**src/rtl/r_pow_exp_t.sv**
```systemverilog
// r^e for T packed GF(2^32) lanes via left-to-right square-and-multiply on one gf_mul_32.
// Define GF32_MUL_SHARED_EN to drive an external shared gf_mul_32 instead of an internal one.

module gf_mul_32 (
  input  logic        i_clk,
  input  logic [31:0] i_x,
  input  logic [31:0] i_y,
  input  logic        i_start,
  output logic [31:0] o_o,
  output logic        o_done
);

  // GF(2^8), x^8+x^4+x^3+x+1: carry-less product then reduction from the top bit down
  function automatic logic [7:0] gf8_mul(input logic [7:0] a, input logic [7:0] b);
    logic [14:0] p;
    p = '0;
    for (int i = 0; i < 8; i++) begin
      if (b[i]) p = p ^ (15'(a) << i);
    end
    for (int i = 14; i >= 8; i--) begin
      if (p[i]) p = p ^ (15'h11B << (i - 8));
    end
    return p[7:0];
  endfunction

  // X^2 = X + 0x20
  function automatic logic [15:0] gf16_mul(input logic [15:0] a, input logic [15:0] b);
    logic [7:0] hh;
    hh = gf8_mul(a[15:8], b[15:8]);
    return {hh ^ gf8_mul(a[15:8], b[7:0]) ^ gf8_mul(a[7:0], b[15:8]),
            gf8_mul(a[7:0], b[7:0]) ^ gf8_mul(hh, 8'h20)};
  endfunction

  // Y^2 = Y + 0x20*X
  function automatic logic [31:0] gf32_mul(input logic [31:0] a, input logic [31:0] b);
    logic [15:0] hh;
    hh = gf16_mul(a[31:16], b[31:16]);
    return {hh ^ gf16_mul(a[31:16], b[15:0]) ^ gf16_mul(a[15:0], b[31:16]),
            gf16_mul(a[15:0], b[15:0]) ^ gf16_mul(hh, 16'h2000)};
  endfunction

  always_ff @(posedge i_clk) begin
    o_done <= i_start;
    if (i_start) o_o <= gf32_mul(i_x, i_y);
  end

endmodule

module r_pow_exp_t #(
  parameter string       FIELD         = "GF256",
  parameter string       PARAMETER_SET = "L1",
  parameter int unsigned M             = 230,
  parameter int unsigned T             = 3,
  localparam int unsigned W            = $clog2(M)
) (
  input  logic            i_clk,
  input  logic            i_rst,
  input  logic            i_start,
  input  logic [32*T-1:0] i_r,
  input  logic [W-1:0]    i_exp,
  output logic [32*T-1:0] o_r_pow_exp,
  output logic            o_done
`ifdef GF32_MUL_SHARED_EN
  ,
  output logic            o_start_mul,
  output logic [31:0]     o_x_mul,
  output logic [31:0]     o_y_mul,
  input  logic [31:0]     o_o_mul,
  input  logic            i_done_mul
`endif
);

  localparam int unsigned LaneW = (T > 1) ? $clog2(T) : 1;
  localparam int unsigned BitW  = (W > 1) ? $clog2(W) : 1;

  if (FIELD != "GF256") begin : g_bad_field
    $error("r_pow_exp_t: unsupported FIELD %s (%s)", FIELD, PARAMETER_SET);
  end

  typedef enum logic [1:0] {StIdle, StMulIssue, StMulWait, StDone} state_t;

  state_t            state_q, state_d;
  logic [32*T-1:0]   r_q, r_d;
  logic [W-1:0]      exp_q, exp_d;
  logic [LaneW-1:0]  lane_q, lane_d;
  logic [BitW-1:0]   bit_q, bit_d;
  logic [31:0]       acc_q, acc_d;
  logic              sq_q, sq_d;
  logic [32*T-1:0]   res_q, res_d;
  logic              done_q, done_d;

  logic              mul_start;
  logic [31:0]       mul_x, mul_y, mul_prod;
  logic              mul_done;
  logic [31:0]       r_lane;

  assign r_lane    = r_q[32*lane_q +: 32];
  assign mul_start = (state_q == StMulIssue);
  assign mul_x     = acc_q;
  // sq_q selects squaring; otherwise multiply by the current lane operand
  assign mul_y     = sq_q ? acc_q : r_lane;

`ifdef GF32_MUL_SHARED_EN
  assign o_start_mul = mul_start;
  assign o_x_mul     = mul_x;
  assign o_y_mul     = mul_y;
  assign mul_prod    = o_o_mul;
  assign mul_done    = i_done_mul;
`else
  gf_mul_32 u_gf_mul_32 (
    .i_clk   (i_clk),
    .i_x     (mul_x),
    .i_y     (mul_y),
    .i_start (mul_start),
    .o_o     (mul_prod),
    .o_done  (mul_done)
  );
`endif

  always_comb begin
    state_d = state_q;
    r_d     = r_q;
    exp_d   = exp_q;
    lane_d  = lane_q;
    bit_d   = bit_q;
    acc_d   = acc_q;
    sq_d    = sq_q;
    res_d   = res_q;
    done_d  = 1'b0;
    unique case (state_q)
      StIdle: begin
        if (i_start) begin
          r_d     = i_r;
          exp_d   = i_exp;
          lane_d  = '0;
          bit_d   = BitW'(W - 1);
          acc_d   = 32'h0000_0001;
          sq_d    = 1'b1;
          state_d = StMulIssue;
        end
      end
      StMulIssue: state_d = StMulWait;
      StMulWait: begin
        if (mul_done) begin
          acc_d   = mul_prod;
          state_d = StMulIssue;
          if (sq_q && exp_q[bit_q]) begin
            sq_d = 1'b0;
          end else begin
            sq_d = 1'b1;
            if (bit_q == '0) begin
              res_d[32*lane_q +: 32] = mul_prod;
              bit_d = BitW'(W - 1);
              acc_d = 32'h0000_0001;
              if (lane_q == LaneW'(T - 1)) state_d = StDone;
              else                         lane_d  = lane_q + 1'b1;
            end else begin
              bit_d = bit_q - 1'b1;
            end
          end
        end
      end
      StDone: begin
        done_d  = 1'b1;
        state_d = StIdle;
      end
      default: state_d = StIdle;
    endcase
  end

  always_ff @(posedge i_clk or posedge i_rst) begin
    if (i_rst) state_q <= StIdle;
    else       state_q <= state_d;
  end

  always_ff @(posedge i_clk or posedge i_rst) begin
    if (i_rst) begin
      r_q    <= '0;
      exp_q  <= '0;
      lane_q <= '0;
      bit_q  <= '0;
      acc_q  <= '0;
      sq_q   <= 1'b0;
      res_q  <= '0;
      done_q <= 1'b0;
    end else begin
      r_q    <= r_d;
      exp_q  <= exp_d;
      lane_q <= lane_d;
      bit_q  <= bit_d;
      acc_q  <= acc_d;
      sq_q   <= sq_d;
      res_q  <= res_d;
      done_q <= done_d;
    end
  end

  assign o_r_pow_exp = res_q;
  assign o_done      = done_q;

endmodule

```
**config.mk**
```make
export PLATFORM = asap7
export DESIGN_NAME = r_pow_exp_t
export DESIGN_NICKNAME = d
export VERILOG_FILES = /design/src/rtl/r_pow_exp_t.sv
export SDC_FILE = /design/constraint.sdc
export NUM_CORES = 2
export LEC_CHECK = 0
export ABC_AREA = 1
export BUFFER_PORTS_ARGS = -buffer_cell BUFx2_ASAP7_75t_R
export CAP_MARGIN = 20
export CORE_ASPECT_RATIO = 1.2
export CORE_MARGIN = 3
export CORE_UTILIZATION = 50
export CORNER = WC
export CTS_BUF_LIST = BUFx4_ASAP7_75t_R BUFx8_ASAP7_75t_R BUFx16f_ASAP7_75t_R
export CTS_CLUSTER_DIAMETER = 8
export DETAILED_ROUTE_END_ITERATION = 16
export PLACE_DENSITY = 0.69
export SLEW_MARGIN = 20
export SYNTH_ARGS = -nofsm -noshare
export SYNTH_HDL_FRONTEND = slang
export SYNTH_SLANG_ARGS = --single-unit
```
**constraint.sdc**
```tcl
# times in ps, capacitances in fF
create_clock -name i_clk -period 1796 [get_ports i_clk]
set_input_delay 179.6 -clock i_clk [delete_from_list [all_inputs] [get_ports i_clk]]
set_output_delay 179.6 -clock i_clk [all_outputs]
set_load 2 [all_outputs]
```
# --- Word-level counts from Yosys, hierarchy flattened ---
# Index checks and enable logic that the tools add are counted.
totals:
  output_inout_bits: 97
  regBits: 274
  in_bits: 107
  elab_cells: 922
classes:
  n_addsub: 3
  bitwise: 283
  shifts: 3
  n_mux: 602
  order_cmp: 1
  n_reduce_logical: 10
  eq_ne: 9
op_table:
  columns: ["operator", "count"]
  rows:
  - ["15-bit two-way mux", 240]
  - ["4-bit inverter", 154]
  - ["8-bit two-way mux", 62]
  - ["10-bit two-way mux", 46]
  - ["11-bit two-way mux", 39]
  - ["9-bit two-way mux", 46]
  - ["14-bit two-way mux", 23]
  - ["13-bit two-way mux", 23]
  - ["12-bit two-way mux", 23]
  - ["15-bit by 10-bit XOR with 15-bit output", 16]
  - ["15-bit by 11-bit XOR with 15-bit output", 16]
  - ["15-bit by 12-bit XOR with 15-bit output", 16]
  - ["15-bit by 13-bit XOR with 15-bit output", 16]
  - ["15-bit by 14-bit XOR with 15-bit output", 16]
  - ["15-bit XOR", 16]
  - ["15-bit by 9-bit XOR with 15-bit output", 16]
  - ["7-bit two-way mux", 23]
  - ["32-bit two-way mux", 5]
  - ["6-bit two-way mux", 23]
  - ["5-bit two-way mux", 23]
  - ["8-bit XOR", 13]
  - ["96-bit bitwise mux", 1]
  - ["32-bit by 34-bit variable shift with 96-bit output (first input constant)", 1]
  - ["32-bit by 34-bit indexed part select with 96-bit output", 1]
  - ["other kinds (28)", 53]

# --- Depth between registers and ports, before layout ---
logic_depth:
  ltp_word: 87
  ltp_mapped: 28
  mapped_depth_nobuf: 25

# --- By module ---
# From an unflattened synthesis, not the netlist that was laid out.
unflattened:
  cells_unflattened: 4171
  hier_area_um2: 549.302
by_module_without_submodules:
  columns: ["module", "area_per_inst_um2", "instances", "cells_per_inst", "seq_area_each_um2"]
  rows:
  - ["gf_mul_32", 374.560, 1, 3026, 9.623]
  - ["r_pow_exp_t", 174.741, 1, 1145, 91.358]

# --- Worst setup path before layout ---
# OpenSTA, ideal clock, no wires.
synth_path:
  path_kind: "reg-to-reg"
  startpoint: "reg sq_q"
  endpoint: "reg u_gf_mul_32.o_o[13]"
  synth_period_minus_slack_ps: 971.9
  arrival_ps: 942.0
  path_buffers: 1
  setup_slack_ps: 824.1
  required_time_ps: 1766.1
  path_stages_with_launch: 23
  setup_ps: 29.9
  cell_sequence: "DFFASRHQNx1 > BUFx4f > NOR2x1 > INVx1 > NAND2x1 > NAND2x1 > XOR2x2 > XOR2x2 > NOR2x1 > INVx1 > NAND3x1 > NAND2x1 > XNOR2x2 > NOR2x1 > OAI21x1 > NAND2x1 > OAI21x1 > INVx1 > OAI21x1 > NAND2x1 > XOR2x2 > XOR2x1 > OAI21x1"
synth_between:
  elab_chain_len: 72
  elab_cells_between_ends: 358
  classes_between: "mux (245); bitwise (113)"
synth_lines:
  columns: ["element", "line_no", "source"]
  rows:
  - ["from (decl)", "88", "logic sq_q, sq_d;"]
  - ["from (signal assigned)", "192", "sq_q <= sq_d;"]
  - ["32-bit two-way mux (*)", "101", "assign mul_y = sq_q ? acc_q : r_lane;"]
  - ["8-bit two-way mux", "18", "if (b[i]) p = p ^ (15'(a) << i);"]
  - ["15-bit two-way mux", "44", "if (i_start) o_o <= gf32_mul(i_x, i_y);"]
  - ["15-bit by 9-bit XOR with 15-bit output", "18", null]
  - ["15-bit two-way mux", "18", null]
  - ["15-bit two-way mux", "44", null]
  - ["15-bit by 10-bit XOR with 15-bit output", "18", null]
  - ["15-bit two-way mux", "18", null]
  - ["(+56 left out)", null, null]
  - ["7-bit two-way mux", "21", "if (p[i]) p = p ^ (15'h11B << (i - 8));"]
  - ["10-bit two-way mux", "44", null]
  - ["4-bit inverter (no source line)", null, null]
  - ["6-bit two-way mux", "21", null]
  - ["9-bit two-way mux", "44", null]
  - ["8-bit two-way mux", "44", null]
  - ["8-bit XOR", "30", "return {hh ^ gf8_mul(a[15:8], b[7:0]) ^ gf8_mul(a[7:0], b[15:8]),"]
  - ["16-bit XOR (*)", "39", "gf16_mul(a[15:0], b[15:0]) ^ gf16_mul(hh, 16'h2000)};"]
  - ["to (signal assigned)", "44", null]
  - ["to (decl)", "9", "output logic [31:0] o_o,"]
# Every way passes the cells marked *; elsewhere a longest branch is shown, timed or not. The select of a mux whose other input is x is not followed.
# A chain may end at the register's enable or synchronous reset.

# --- Final worst setup path ---
layout_path:
  startpoint: "reg lane_q[0]"
  endpoint: "reg u_gf_mul_32.o_o[7]"
layout_between:
  elab_chain_len: 69
  elab_cells_between_ends: 260
  classes_between: "shift (1); mux (181); bitwise (78)"
layout_lines:
  columns: ["element", "line_no", "source"]
  rows:
  - ["from (decl)", "85", "logic [LaneW-1:0] lane_q, lane_d;"]
  - ["from (signal assigned)", "189", "lane_q <= lane_d;"]
  - ["96-bit by 8-bit indexed part select with 32-bit output (*)", "97", "assign r_lane = r_q[32*lane_q +: 32];"]
  - ["32-bit two-way mux (*)", "101", null]
  - ["8-bit two-way mux", "18", null]
  - ["15-bit two-way mux", "44", null]
  - ["15-bit by 9-bit XOR with 15-bit output", "18", null]
  - ["15-bit two-way mux", "18", null]
  - ["15-bit two-way mux", "44", null]
  - ["15-bit by 10-bit XOR with 15-bit output", "18", null]
  - ["(+53 left out)", null, null]
  - ["12-bit two-way mux", "44", null]
  - ["4-bit inverter (no source line)", null, null]
  - ["8-bit two-way mux", "21", null]
  - ["11-bit two-way mux", "44", null]
  - ["10-bit two-way mux", "44", null]
  - ["9-bit two-way mux", "44", null]
  - ["8-bit two-way mux", "44", null]
  - ["16-bit XOR (*)", "39", null]
# Marks and branches as above.

==> metrics.md <==
| Metric | Value |
|---|---|
| Post-synth ARST share | `0.8796` |
| Worst max-slew margin expressed relative to the limit | `0.1956` |
| Overflow after GRT | `0` |
| Final instance area | `609.6 um^2` |
| Startpoint of the tightest hold check path | `i_r[32]` |
| Global-route wire length before repair | `21,260 um` |
| Post-CTS setup repair buffer count | `0` |
| IO Port Bufs | `203` |
| Placeable core region | `0.001134 mm^2` |
| Unrepaired setup endpoints after global routing | `false` |
| Vias post-DR | `~39,000` |
| Area of the die | `0.001593 mm^2` |
| Ys Warns | `1` |
| Clock tree from TritonCTS | `built` |
| Main flop type after synthesis | `DFFASRHQNx1` |
| Number of resized instances in the post-cts repair step | `0` |
| DPL Wire Length | `11,550 um` |
| Most common cell after layout, fill and taps aside | `XOR2x2` |
| # nets final | `4,970` |
| Initial core utilization | `0.5063` |
| Number of flip-flops and latches in the synthesized netlist | `274` |
| Number of buffers on the longest clock path | `3` |
| Final setup violation count | `0` |
| Sequential cell area fraction in the yosys report | `0.1759` |
| Core occupancy in the finished layout | `0.5375` |
| Final TNS setup | `0 ps` |
| Fraction of the mapped netlist area in compound gates | `0.1142` |
| Residual antenna-violating net count after detailed routing | `0` |
| Critical path arrival | `around 1400 ps` |
| Detail-routed via count per cell | `between 7 and 8` |
| Count of unique library cells instantiated by Yosys | `39` |
| Width of the chip | `36.94 um` |
| Max-cap violations | `0` |
| Result of the run | `finished, final reports clean` |
| Total length of routed wires | `15,000 um` |
| Transition time at the pin with the least slew margin | `257.4 ps` |
| Crit Path Max Fanout | `39` |
| Filler instances | `between 6,000 and 7,000` |
| Xor and xnor area share after synthesis | `0.3736` |
| Violation count after the first detailed-routing iteration | `745` |
| Count of TritonRoute iterations in the first routing pass | `4` |
| Commonest cells after routing, fill and taps aside | `XOR2x2, NOR2x1, NAND2x1` |
| Required arrival time at the worst endpoint | `about 1900 ps` |
| Worst setup slack for register-to-register paths | `460 ps` |
| Die height | `43.12 um` |
| Post-Synthesis Cells | `4,541` |
| I/O pin count | `204` |
| Path type of the worst min-delay path | `input pin to register` |
| Detailed-route DRC error count | `0` |
| Total clock buffers created by CTS | `25` |
| Largest family of logic cells by synthesized area | `XOR/XNOR gates` |
| Worst Setup Path Type | `register to register` |
| Final min period | `1336 ps` |
| Worst setup EP type | `register` |
| Area share of and/or/nand/nor cells after synthesis | `0.2699` |
| Number of sinks driven by the clock tree | `274` |
| H-tree levels | `1` |
| Worst hold margin | `66.04 ps` |
| Synth Cell Area | `574.2 um^2` |
| Reg2Reg Launch Point | `lane_q[0]` |
| Worst Hold Path Cells | `2` |
| Site row count | `136` |
| Final slew viol count | `0` |
| Fmax | `748.8 MHz` |
| Portion of the clock cycle consumed by the worst path in the final layout | `0.7436` |
| Number of buffers added to fix hold violations after cts | `0` |
| Post-placement cell area | `595.6 um^2` |
| All-Layer GR Usage | `0.1089` |
| Clock root buffer | `BUFx8` |
| Share of synthesized cell area in full adder, half adder and majority cells | `0` |
| Clock latency of the later-clocked register in the worst-skew pair | `143 ps` |
| Inserted Diodes | `0` |
| Area growth syn-to-layout | `6.162%` |
| Clock tree skew after final layout | `18.61 ps` |
| Maximum number of pins on one net before global-route repair | `82` |
| Endpoints failing hold | `0` |
| Average wire per cell in the routed design | `roughly 2.9 um` |
| Post-synthesis average cell area | `around 0.13 um^2` |
| Final weighted congestion in routability-driven placement | `0.6140` |
| Terminating pin of the worst hold path | `r_q[32]` |
| Worst-path clk slew | `~23 ps` |
| Worst reg-to-reg path cell count | `21` |
| Vias in the first global route | `33,330` |
| Reg2Reg Capture Point | `u_gf_mul_32.o_o[7]` |
| Ratio of cells with drive above 1 in the final layout | `0.4054` |
| Nature of the critical path startpoint | `register` |
## sequential cells by signal, summed over array words and instances, names as in the netlist
signal and cells:
sq_q 1, o_done 1, exp_q 8, state_q 2
u_gf_mul_32.o_done 1, o_r_pow_exp 96, bit_q 3, u_gf_mul_32.o_o 32
lane_q 2, r_q 96, acc_q 32
## synthesized netlist by cell type, types with 37 or more instances
cell / number / area [um^2]
AOI21x1: 118 / 13.76
BUFx2: 193 / 14.07
INVx1: 307 / 13.43
XOR2x1: 37 / 6.474
XOR2x2: 1098 / 176.1
OAI21x1: 167 / 19.48
NAND3x1: 38 / 6.094
DFFASRHQNx1: 241 / 91.36
BUFx3: 40 / 3.499
AND2x2: 197 / 17.23
AO21x1: 301 / 26.33
NOR2x1: 668 / 58.44
XNOR2x2: 198 / 31.76
NAND2x1: 607 / 53.10
AND3x1: 121 / 10.59
## final cells by class
| class | instances | area (um^2) | share of cell area |
|---|---|---|---|
| repair buffers | 324 | 25.37 | 0.04162 |
| inverters | 325 | 14.96 | 0.02454 |
| clock inverters | 16 | 3.980 | 0.006529 |
| tie cells | 241 | 10.54 | 0.01729 |
| clock buffers | 30 | 8.748 | 0.01435 |
| flip-flops and latches | 274 | 101.0 | 0.1657 |
| well taps | 341 | 9.944 | 0.01631 |
| multi-input cells | 3672 | 435.1 | 0.7137 |
## cell families after synthesis
| group | Yosys count |
|---|---|
| buffers and inverters | 594 |
| AOI/OAI and AO/OA | 637 |
| other | 1 |
| and+or+nand+nor | 1701 |
| DFF | 274 |
| xor gates and xnor gates | 1334 |
## metrics by stage
step | cells | worst slack [ps]
6_report | 5223 | 460.5
5_1_grt | 5223 | 420.1
3_5_place_dp | 5173 | 489.0
4_1_cts | 5219 | 468.4
2_1_floorplan | 4781 | 446.9
3_3_place_gp | 5170 | 505.1
## worst max-delay path, stage by stage (launching register included)
cell	delay [ps]
DFFASRHQNx1	81
BUFx5	85
INVx11	62
NOR2x2	98
AOI21x1	43
AOI21x1	109
BUFx2	122
NAND2x1	32
XOR2x2	57
XOR2x2	41
XOR2x2	49
XOR2x2	47
XOR2x2	71
XOR2x1	51
XOR2x2	68
NAND2x1	49
AOI21x1	27
NOR2x1	47
NAND2x1	35
NAND2x1	33
XOR2x1	35
AO21x2	30
## layer usage
layer,track usage,wire (um),share of wire,vias to the layer above
M1,-,-,-,14240
M2,0.2558,5601,0.37,21770
M3,0.2179,7082,0.47,2364
M4,0.04015,2007,0.13,155
M5,0.01427,308,0.021,2
M6,0,0,0,0
M7,0,0,0,-
## worst max path at each step
stage,slack [ps],from,end
2_1_floorplan,447,i_rst,acc_q[0]
3_3_place_gp,505,lane_q[0],u_gf_mul_32.o_o[7]
3_5_place_dp,489,lane_q[0],u_gf_mul_32.o_o[13]
4_1_cts,468,lane_q[0],u_gf_mul_32.o_o[13]
5_1_grt,420,lane_q[0],u_gf_mul_32.o_o[13]
6_report,460,lane_q[0],u_gf_mul_32.o_o[7]
Power is left out: the tool's default activity adds up to more than one toggle a clock period on the data nets, which glitch-free logic cannot reach.
